$ cat config.mk
export PLATFORM = asap7
export DESIGN_NAME = player_ship
export DESIGN_NICKNAME = d
export VERILOG_FILES = /design/src/rtl/player_ship.sv
export SDC_FILE = /design/constraint.sdc
export NUM_CORES = 1
export LEC_CHECK = 0
export CAP_MARGIN = 20
export CORE_MARGIN = 1
export CORE_UTILIZATION = 60
export CORNER = BC
export DETAILED_ROUTE_END_ITERATION = 6
export DONT_BUFFER_PORTS = 1
export PLACE_DENSITY = 0.78
export SLEW_MARGIN = 20
export SYNTH_ARGS = -nofsm -noshare
export SYNTH_HDL_FRONTEND = slang
export SYNTH_SLANG_ARGS = --single-unit
export TNS_END_PERCENT = 50
$ cat constraint.sdc
# times in ps, capacitances in fF
create_clock -name clk -period 720 [get_ports clk]
set_input_delay 144 -clock clk [delete_from_list [all_inputs] [get_ports clk]]
set_output_delay 144 -clock clk [all_outputs]
set_load 1 [all_outputs]
$ cat src/rtl/player_ship.sv
// player_ship: ship movement, firing cooldown, lives/explosion/respawn state machine and sprite rendering.
module player_ship #(
  parameter int SCREEN_WIDTH  = 640,
  parameter int SHIP_WIDTH    = 60,
  parameter int SHIP_HEIGHT   = 30,
  parameter int H_OFFSET      = 10,
  parameter int V_OFFSET      = 10,
  parameter int STEP          = 20,
  parameter int LIVES         = 3,
  parameter int FIRE_COOLDOWN = 8,
  parameter int EXPLODE_TICKS = 30,
  parameter int RESPAWN_TICKS = 60,
  parameter int RECT_WIDTH    = 9,
  parameter int BACKGROUND    = 0,
  parameter int SPACESHIP     = 1,
  parameter int EXPLOSION     = 6,
  parameter int NONE          = 7
) (
  input  logic       clk,
  input  logic       reset,
  input  logic       enable,
  input  logic       left,
  input  logic       right,
  input  logic       fire,
  input  logic       hit,
  input  logic [9:0] hPos,
  input  logic [9:0] vPos,
  output logic [9:0] gunPosition,
  output logic [2:0] color,
  output logic       fireReq,
  output logic [2:0] lives,
  output logic [1:0] state,
  output logic       gameOver
);
  typedef enum logic [1:0] {ALIVE = 2'd0, EXPLODING = 2'd1, RESPAWN = 2'd2, DEAD = 2'd3} state_t;
  localparam logic [10:0] HW     = 11'(SHIP_WIDTH / 2);
  localparam logic [10:0] MIN_X  = 11'(H_OFFSET + SHIP_WIDTH / 2);
  localparam logic [10:0] MAX_X  = 11'(SCREEN_WIDTH - H_OFFSET - SHIP_WIDTH / 2);
  localparam logic [10:0] CENTER = 11'(SCREEN_WIDTH / 2);
  localparam logic [10:0] STEP_W = 11'(STEP);
  localparam logic [10:0] RW     = 11'(RECT_WIDTH);
  localparam logic [10:0] V_TOP  = 11'(V_OFFSET);
  localparam logic [10:0] V_BOT  = 11'(V_OFFSET + SHIP_HEIGHT);
  localparam logic [7:0]  FC     = 8'(FIRE_COOLDOWN);
  localparam logic [7:0]  ET     = 8'(EXPLODE_TICKS);
  localparam logic [7:0]  RT     = 8'(RESPAWN_TICKS);
  localparam logic [2:0]  LV     = 3'(LIVES);
  localparam logic [2:0]  C_BG   = 3'(BACKGROUND);
  localparam logic [2:0]  C_SHIP = 3'(SPACESHIP);
  localparam logic [2:0]  C_EXP  = 3'(EXPLOSION);
  localparam logic [2:0]  C_NONE = 3'(NONE);

  state_t      state_q, state_d;
  logic [10:0] gun_q, gun_d;
  logic [2:0]  lives_q, lives_d;
  logic [7:0]  cool_q, cool_d;
  logic [7:0]  tick_q, tick_d;
  logic        fire_q, fire_d;
  logic [2:0]  color_q, color_d;
  logic        hit_now, live, last, in_box, ship;
  logic [10:0] up, dn, h, v, dx;
  logic [2:0]  drawn, boom;

  always_comb begin
    hit_now = hit && state_q == ALIVE;
    live = state_q == ALIVE || state_q == RESPAWN;
    fire_d = enable && fire && state_q == ALIVE && cool_q == 8'd0 && !hit_now;
    up = gun_q + STEP_W > MAX_X ? MAX_X : gun_q + STEP_W;
    dn = gun_q < MIN_X + STEP_W ? MIN_X : gun_q - STEP_W;
    last = enable && tick_q <= 8'd1;
    state_d = state_q;
    gun_d = enable && live && (left ^ right) && !hit_now ? (right ? up : dn) : gun_q;
    lives_d = lives_q;
    tick_d = tick_q;
    cool_d = fire_d ? FC : enable && cool_q != 8'd0 ? cool_q - 8'd1 : cool_q;
    if (hit_now) begin
      state_d = EXPLODING;
      lives_d = lives_q - 3'd1;
      cool_d = 8'd0;
      tick_d = ET;
    end else if (enable && state_q == EXPLODING) begin
      tick_d = last ? (lives_q == 3'd0 ? 8'd0 : RT) : tick_q - 8'd1;
      state_d = !last ? EXPLODING : lives_q == 3'd0 ? DEAD : RESPAWN;
      gun_d = last && lives_q != 3'd0 ? CENTER : gun_q;
    end else if (enable && state_q == RESPAWN) begin
      tick_d = last ? 8'd0 : tick_q - 8'd1;
      state_d = last ? ALIVE : RESPAWN;
    end
    // Sprite: side rectangles, top bar and a downward-pointing triangle around the gun.
    h = {1'b0, hPos};
    v = {1'b0, vPos};
    in_box = v > V_TOP && v < V_BOT && h + HW > gun_q && h < gun_q + HW;
    dx = h > gun_q ? h - gun_q : gun_q - h;
    ship = h + HW < gun_q + RW || gun_q + HW < h + RW || v == V_TOP + 11'd1 || dx < V_BOT - v;
    drawn = ship ? C_SHIP : C_BG;
    boom = hPos[0] ^ vPos[0] ^ tick_q[1] ? C_EXP : C_BG;
    color_d = !in_box ? C_NONE : state_q == ALIVE ? drawn : state_q == RESPAWN ? (tick_q[2] ? C_NONE : drawn) : state_q == EXPLODING ? boom : C_NONE;
  end

  always_ff @(posedge clk) begin
    if (reset) begin
      state_q <= ALIVE;
      gun_q <= CENTER;
      lives_q <= LV;
      cool_q <= 8'd0;
      tick_q <= 8'd0;
      fire_q <= 1'b0;
      color_q <= C_NONE;
    end else begin
      state_q <= state_d;
      gun_q <= gun_d;
      lives_q <= lives_d;
      cool_q <= cool_d;
      tick_q <= tick_d;
      fire_q <= fire_d;
      color_q <= color_d;
    end
  end

  assign gunPosition = gun_q[9:0];
  assign color = color_q;
  assign fireReq = fire_q;
  assign lives = lives_q;
  assign state = state_q;
  assign gameOver = state_q == DEAD;
endmodule

==> results.md, run 1 <==
* # nets final at 641
* IO Pins at 47
* Average wire per cell in the routed design at 2.18 microns
* Total core area at 124 sq um
* Total global routing track utilization at between 10 and 15%
* Path class of the lowest-slack min-delay path: register to register
* Synth Flop Type: DFFHQNx1
* Mapped Area at 76.2 sq um
* Max Fanout on Critical Path at 15
* Initial core utilization at 61.3%
* Count of distinct cell types in the synthesized netlist at 46
* Register bit total from synthesis at 35
* Clock slew at the register clock pins of the worst setup and hold paths at about 17 ps
* Number of endpoints with negative hold slack in the final report at 0
* Final clock period utilization by the worst path at 60.5%
* Number of inserted diodes at 0
* Overall die width at 13.3 microns
* Achievable clock frequency at 2.30 GHz
* Syn. warnings at 1
* Vias after detailed routing at a little under 6000
* Mapped Nets at 691
* Final count of pins violating max slew at 0
* Sum of net half-perimeters after detailed placement at 1.18 mm
* Data arrival time of the critical path at 476 ps
* Post-CTS resize count at 0
* Vias in the first global route at around 5100
* Placed cell area at between 70 and 80 sq um
* Cell breakdown of the critical path: INVx1 > FAx1 > MAJx2 > OA221x2 > NOR3x1 > OR3x1 > AOI21x1 > XNOR2x1 > AO32x1 > OR4x1 > OA21x2 > OR5x1 > AO221x2
* Pin count of the biggest net entering global routing at 26
* Number of design-rule violations left by the first detailed-router iteration at 227
* Post-synthesis sequential area ratio at 13.4%
* Top library cells by usage in the layout, fill and taps aside: AO21x1, INVx1, XNOR2x2
* Root buffer selected by CTS: BUFx4
* Antenna-violating nets left at 0
* M2 wire length at 608 microns
* Length of routed M4 wiring at between 150 and 200 microns
* Most common cell after layout, fill and taps aside: AO21x1
* Startpoint-to-endpoint class of the critical path: register to register
* Non-Filler Cell Area, Final at about 75 sq um
* Gate count after technology mapping at 661
* Global-route wire length before repair at between 2 and 2.5 mm
* Detail Route M3 WL at 702 microns
* Post-CTS Hold Buffers at 0
* TritonCTS clock tree: done
* Power density relative to cell area at 5380 nW/um^2
* Leakage dissipation at 51.2 nW
* Clock period minus final worst setup slack at 435 ps
* Area Growth Syn to Fin at -1.93%
* Share of post-route cells with drive strength above 1 at a little over a third
* Max Root-Sink Buffers at 2
* Row count at 41
* Endpoint required time on the critical path at 760 ps
* Worst Tran Pin Value at 141 ps
* Setup skew after layout at 2.80 ps
* Number of H-tree branching levels at 2
* Cell type of the slowest stage on the worst timing path: DFFHQNx1
* Setup fix buffers added after clock tree synthesis at 0
* Total DRC errors in the routed layout at 0
* Full die area at 176 sq um
* Worst setup EP type: register
* Status: finished clean
* Die Y-Extent at ~13 microns
* Clock latency at the later pin of the worst-skew pair at 42 ps
* Detailed Routing Iterations Pass 1 at 4
* Slew Limit Headroom at 55.8%
* Kind of start point of the critical path: register
* Synthesized area per cell at 0.115 sq um
* Worst voltage drop across the vdd grid at 4.22 mV
* DRT Wirelength at between 1.5 and 2 mm
* Placer Congestion at 0.576
* Congestion Overflow GR at 0
* Routed via count divided by cell count at around 8.5
* CTS buffer count at 5
* Proportion of register bits with asynchronous set or reset after synthesis at 0%
* Sum of negative setup slack at 0 ps
* Final setup violation count at 0
* Reported max-cap violation count at 0
* Count of port buffers added during placement at 0
* Unrepaired setup endpoints after global routing: no
* Delay contributed by the slowest stage of the critical path at slightly below 70 ps
* Clock net sink count at 35
==> logic make-up (layout without fill, tap and decap cells) <==
kind of cell / count (synthesis) / after routing / share of synthesized area (%)
compound gates: 211 / 211 / 32.6
xor+xnor: 74 / 74 / 15.7
fa+ha+maj: 18 / 18 / 3.39
buf+inv: 111 / 61 / 9.30
flops: 35 / 35 / 13.4
simple gates: 212 / 212 / 25.6
==> worst max-delay path, delay by kind of cell, from the launching register on <==
kind	cells	cell delay, ps
xor gates and xnor gates	1	18
buffers and inverters	1	54
adders and majority gates	2	62
and+or+nand+nor	4	105
AOI/OAI and AO/OA	5	121
DFF	1	70
==> path summary, 6_finish.rpt <==
check / end / slack [ps] / depth (start not counted) / start
max reg2reg: color[0] / 285 / 13 / gun_q[1]
max: color[0] / 285 / 13 / gun_q[1]
min: cool_q[7] / 42 / 2 / cool_q[7]
min reg2reg: cool_q[7] / 42 / 2 / cool_q[7]
==> flip-flops by register name, indices dropped and copies added (netlist names) <==
register	cells
color	2
lives	3
tick_q	8
gun_q	11
fireReq	1
state	2
cool_q	8
==> layer usage <==
| metal | vias to the layer above | track usage [%] | part of all wire [%] |
|---|---|---|---|
| M6 | 0 | 0 | 0 |
| M3 | 396 | 19.5 | 46 |
| M7 | - | 0 | 0 |
| M2 | 3189 | 26.0 | 40 |
| M5 | 2 | 1.38 | 2.1 |
| M1 | 2242 | - | - |
| M4 | 36 | 2.77 | 11 |
==> report_power, final <==
| group | switching (mW) | leakage [nW] | internal [mW] |
|---|---|---|---|
| logic | 0.101 | 45.0 | 0.131 |
| registers | 0.0221 | 5.50 | 0.0947 |
| clock network | 0.0248 | 0.696 | 0.0293 |
| total | 0.147 | 51.2 | 0.255 |
==> stage by stage <==
step	setup slack [ps]	power [mW]	std cells	utilization, %	hold WS, ps
floorplan	249	0.344	661	-	39.5
global placement	263	0.346	686	59.4	40.9
detailed placement	258	0.350	686	59.4	40.8
CTS	288	0.402	693	60.1	41.9
global route	273	0.415	693	60.1	43.7
finish	285	0.402	693	60.1	42.1
==> final cells by class <==
type                            count  area [sq um]
Multi-Input combinational cell    515          58.9
Fill cell                         666          49.6
Sequential cell                    35          10.2
Tap cell                           82          2.39
Inverter                           54          2.36
Clock buffer                        7         0.860
==> synth_stat cells (7+ instances only) <==
master    instances  share of area (%)
OR2x2            20                2.3
OA21x2           41                5.5
NAND2x1          27                3.1
AOI21x1          16                2.4
AND4x1           15                2.0
OAI21x1          15                2.3
DFFHQNx1         35                 13
OA211x2          17                2.6
OR4x1            13                1.7
AND3x1           38                4.4
XOR2x2           22                4.6
AO32x1            9                1.4
AO22x1            7                1.2
AO21x1           57                6.5
INVx1            54                3.1
OR3x1            25                2.9
MAJx2            15                2.6
AND2x2           29                3.3
XNOR2x2          48                 10
BUFx2            46                4.4
NOR2x1           32                3.7
AO221x1          17                3.3
Power figures use the tool's default switching activity.
==> run 2, diff against run 1 <==
- clock period: 720 -> 434 ps (I/O delays scaled with it)
==> results.md, run 2 (synthesized netlist as in run 1, its figures left out) <==
* Congestion Overflow GR at 0
* Pin count of the biggest net entering global routing at 21
* Largest registers ranked by flip-flop count: gun_q x11, cool_q x8, tick_q x8
* Total global routing track utilization at 10.5%
* Final setup violation count at 0
* Power dissipated by switching net loads at 0.248 mW
* Startpoint-to-endpoint class of the critical path: register to register
* Setup skew after layout at 2.46 ps
* Path class of the lowest-slack min-delay path: input port to register
* Count of filler cells inserted in the layout at 670
* Length of routed M4 wiring at around 190 microns
* CTS buffer count at 5
* Worst voltage drop across the vdd grid at 8.00 mV
* Worst setup slack after layout at 74.1 ps
* Detail Route M3 WL at 718 microns
* Total DRC errors in the routed layout at 0
* Number of H-tree branching levels at 2
* Number of inserted diodes at 0
* Detailed Routing Iterations Pass 1 at 4
* Final count of pins violating max slew at 0
* Data arrival time of the critical path at 402 ps
* Worst Tran Pin Value at 88.8 ps
* TritonCTS clock tree: done
* Clock period minus final worst setup slack at 360 ps
* Max Fanout on Critical Path at 14
* Slew Limit Headroom at 72.3%
* Number of flip-flops under the largest register name at 11
* Depth of the most critical reg-to-reg path at 11
* Leakage dissipation at 52.9 nW
* Overall die width at around 13 microns
* Post-CTS Hold Buffers at 0
* Post-layout total power at 0.673 mW
* Antenna-violating nets left at 0
* DRT Wirelength at 1.54 mm
* Unrepaired setup endpoints after global routing: no
* Setup fix buffers added after clock tree synthesis at 0
* Average wire per cell in the routed design at between 2 and 2.5 microns
* Initial core utilization at between 60% and 70%
* Delay contributed by the slowest stage of the critical path at 74 ps
* Post-CTS resize count at 0
* Achievable clock frequency at 2.78 GHz
* Worst setup EP type: register
* Row count at 41
* IO Pins at 47
* Final clock period utilization by the worst path at between 80% and 90%
* Largest reg by FF count: gun_q
* Clock slew at the register clock pins of the worst setup and hold paths at about 17 ps
* Sequential share of power at 27.6%
* Core occupancy in the finished layout at ~60%
* Total core area at 124 sq um
* Sum of negative setup slack at 0 ps
* Design internal power at around 0.42 mW
* Clock latency at the later pin of the worst-skew pair at about 42 ps
* Global-route wire length before repair at 2.48 mm
* Vias in the first global route at 5141
* Root buffer selected by CTS: BUFx4
* Power density relative to cell area at between 8000 and 9000 nW/um^2
* Die Y-Extent at 13.3 microns
* Share of total power consumed by net switching at 36.9%
* Vias after detailed routing at 5837
* # nets final at 654
* Number of endpoints with negative hold slack in the final report at 0
* M2 wire length at 588 microns
* Reported max-cap violation count at 0
* Cell breakdown of the critical path: AO211x2 > AO32x1 > NOR2x1 > OR3x1 > AOI21x1 > XNOR2x2 > AO22x1 > OR4x1 > OA21x2 > OR5x1 > AO221x2
* Kind of start point of the critical path: register
* Cell type of the slowest stage on the worst timing path: DFFHQNx1
* Status: finished clean
* Full die area at 176 sq um
* Sum of net half-perimeters after detailed placement at 1.23 mm
* Area Growth Syn to Fin at -0.344%
* Number of design-rule violations left by the first detailed-router iteration at 169
* Clock net sink count at 35
* Routed via count divided by cell count at 8.26
* Top library cells by usage in the layout, fill and taps aside: AO21x1, INVx1, XNOR2x2
* Placer Congestion at between 0.5 and 0.6
* Most common cell after layout, fill and taps aside: AO21x1
* Post-placement setup slack at 31.3 ps
* Count of port buffers added during placement at 0
* Share of post-route cells with drive strength above 1 at 37.4%
* Clk network pwr share at between 10% and 20%
* Part of the power in combinational logic at about 60%
* Max Root-Sink Buffers at 2
* Endpoint required time on the critical path at approximately 480 ps
* Hold Path Stages at 1
[run 2: final cells by class]
type / instances / area (sq um) / area share (%)
tap: 82 / 2.39 / 3.15
clock inverter: 1 / 0.0729 / 0.0960
sequential: 35 / 10.2 / 13.4
clock buffer: 7 / 0.860 / 1.13
multi-input combinational: 515 / 58.9 / 77.6
inverter: 54 / 2.36 / 3.11
timing repair buffer: 13 / 1.14 / 1.50
[run 2: worst paths after layout]
path | slack (ps) | end | startpoint
max | 74 | color[0] | gun_q[7]
max reg2reg | 74 | color[0] | gun_q[7]
min reg2reg | 42 | cool_q[7] | cool_q[7]
min | 37 | tick_q[4] | reset
[run 2: per-stage QoR]
step / instances / area, sq um / hold slack (ps)
floorplan: 661 / 76.2 / 39.5
global placement: 699 / 75.0 / 40.9
detailed placement: 699 / 75.0 / 41.1
CTS: 707 / 75.9 / 36.7
global route: 707 / 75.9 / 35.8
finish: 707 / 75.9 / 37.0
[run 2: routing by layer]
layer / vias up / GRT usage (%) / part of all wire (%)
M1: 2269 / - / -
M5: 0 / 1.96 / 2.4
M6: 0 / 0 / 0
M3: 416 / 19.9 / 47
M7: - / 0 / 0
M4: 41 / 3.28 / 12
M2: 3111 / 25.8 / 38
[run 2: power groups by stage]
stage	Clock (mW)	Combinational (mW)	Sequential (mW)
2_1_floorplan	0	0.390	0.181
3_3_place_gp	0	0.387	0.190
3_5_place_dp	0	0.392	0.190
4_1_cts	0.0944	0.393	0.186
5_1_grt	0.0979	0.409	0.188
6_report	0.0936	0.393	0.186
[run 2: worst max-delay path: cells and delay by family (launching register included)]
| kind | cells | cell delay, ps |
|---|---|---|
| xor+xnor | 1 | 29 |
| simple gates | 4 | 111 |
| compound gates | 6 | 142 |
| flops | 1 | 74 |
==> run 3, diff against run 2 <==
- clock period: 434 -> 370 ps (I/O delays scaled with it)
==> results.md, run 3 (synthesized netlist as in run 1, its figures left out) <==
* TritonCTS clock tree: done
* Final clock period utilization by the worst path at 94.0%
* Largest registers ranked by flip-flop count: gun_q x11, cool_q x8, tick_q x8
* Post-CTS resize count at 0
* Number of design-rule violations left by the first detailed-router iteration at 178
* Antenna-violating nets left at 0
* Setup skew after layout at 2.22 ps
* Endpoint required time on the critical path at 411 ps
* Root buffer selected by CTS: BUFx4
* Reported max-cap violation count at 0
* Achievable clock frequency at between 2 and 3 GHz
* Number of standard cells in the final layout excluding fillers at just over 700
* Clock period minus final worst setup slack at 348 ps
* Setup fix buffers added after clock tree synthesis at 0
* Clock latency at the later pin of the worst-skew pair at 41 ps
* Worst Min Path Start: reset
* Row count at 41
* Clock net sink count at 35
* Average wire per cell in the routed design at ~2.2 microns
* Share of post-route cells with drive strength above 1 at 38.5%
* Number of H-tree branching levels at 2
* Total DRC errors in the routed layout at 0
* Most common cell after layout, fill and taps aside: AO21x1
* Inst Count DP at just over 700
* Unrepaired setup endpoints after global routing: no
* Non-Filler Cell Area, Final at between 70 and 80 sq um
* Kind of start point of the critical path: register
* Final setup violation count at 0
* Delay contributed by the slowest stage of the critical path at between 40 and 50 ps
* Number of endpoints with negative hold slack in the final report at 0
* Vias in the first global route at slightly above 5000
* Path class of the lowest-slack min-delay path: input port to register
* Max Root-Sink Buffers at 2
* Count of port buffers added during placement at 0
* Sum of net half-perimeters after detailed placement at 1.24 mm
* Congestion Overflow GR at 0
* Leakage dissipation at roughly 54 nW
* Crit path buf inv count at 0
* Top library cells by usage in the layout, fill and taps aside: AO21x1, INVx1, XNOR2x2
* Count of filler cells inserted in the layout at 688
* Clock slew at the register clock pins of the worst setup and hold paths at around 16 ps
* Overall die width at 13.3 microns
* CTS buffer count at 5
* Placer Congestion at between 0.5 and 0.6
* Number of inserted diodes at 0
* Power density relative to cell area at 10300 nW/um^2
* Data arrival time of the critical path at 388 ps
* Total global routing track utilization at 10.7%
* Detailed Routing Iterations Pass 1 at 4
* Global-route wire length before repair at around 2.5 mm
* Cell breakdown of the critical path: NAND2x2 > FAx1 > MAJx2 > OA221x2 > OR3x2 > AND4x1 > AOI21x1 > XNOR2x2 > AO22x1 > OR4x1 > OA21x2 > OR5x1 > AO221x2
* Slew Limit Headroom at about three quarters
* IO Pins at 47
* Largest reg by FF count: gun_q
* Cell type of the slowest stage on the worst timing path: DFFHQNx1
* Final count of pins violating max slew at 0
* Worst Tran Pin Value at 81.4 ps
* Pin count of the biggest net entering global routing at 21
* Worst setup EP type: register
* Number of flip-flops under the largest register name at 11
* Total core area at 124 sq um
* Source of the worst register-to-register timing path: gun_q[0]
* Gate family responsible for the most delay along the worst path: simple AND/OR/NAND/NOR gates
* Max Fanout on Critical Path at 6
* Initial core utilization at 61.3%
* Area Growth Syn to Fin at 0.536%
* Routed via count divided by cell count at 8.18
* Placed cell area at ~76 sq um
* Die Y-Extent at 13.3 microns
* Post-CTS Hold Buffers at 0
* Worst voltage drop across the vdd grid at between 10 and 15 mV
* Status: finished clean
* Full die area at 176 sq um
* Vias after detailed routing at between 5000 and 6000
* Startpoint-to-endpoint class of the critical path: register to register
* DRT Wirelength at 1.56 mm
* # nets final at about 660
* Beginning of the critical path: gun_q[0]
-- run 3: cell types whose count changed in the layout (fill, tap and decap cells not counted), sizes merged --
cell and change:
INV -1, BUF +7
-- run 3: where the power goes --
group / internal [mW] / switching, mW / total [mW]
clock: 0.0570 / 0.0484 / 0.105
combinational: 0.261 / 0.209 / 0.470
sequential: 0.184 / 0.0325 / 0.217
-- run 3: path summary, 6_finish.rpt --
check | endpoint | slack, ps | cells after the start
hold / removal | gun_q[7] | 25 | 1
hold reg to reg | cool_q[7] | 43 | 2
setup / recovery | color[0] | 22 | 13
setup reg to reg | color[0] | 22 | 13
-- run 3: final cells by class --
type / instances / area [sq um] / area share [%]
inverter: 54 / 2.43 / 3.18
sequential: 35 / 10.2 / 13.3
timing repair buffer: 20 / 1.75 / 2.28
clock buffer: 7 / 0.860 / 1.12
tap: 82 / 2.39 / 3.12
multi-input combinational: 515 / 58.9 / 77.0
-- run 3: worst reg2reg max path, stage delays in order (launching register included) --
cell	delay, ps
DFFHQNx1	48
NAND2x2	16
FAx1	21
MAJx2	29
OA221x2	31
OR3x2	33
AND4x1	17
AOI21x1	14
XNOR2x2	29
AO22x1	19
OR4x1	23
OA21x2	18
OR5x1	25
AO221x2	25
-- run 3: through the flow --
stage / hold WS, ps / utilization [%] / TNS [ps] / power, mW / worst slack (ps)
final: 25.0 / 61.6 / 0 / 0.792 / 22.1
after global routing: 22.4 / 61.6 / 0 / 0.821 / 14.6
after CTS: 24.3 / 61.6 / 0 / 0.793 / 24.5
after detailed placement: 41.9 / 60.9 / -6.04 / 0.691 / -6.04
after global placement: 41.0 / 60.9 / -1.83 / 0.683 / -1.83
after floorplan: 39.5 / - / -6.31 / 0.672 / -6.31
-- run 3: routing by layer --
metal | vias to the layer above | wire length (microns) | global-route usage (%)
M7 | - | 0 | 0
M6 | 0 | 0 | 0
M5 | 0 | 34 | 1.63
M4 | 37 | 170 | 3.15
M3 | 341 | 746 | 20.4
M2 | 3168 | 605 | 26.7
M1 | 2283 | - | -
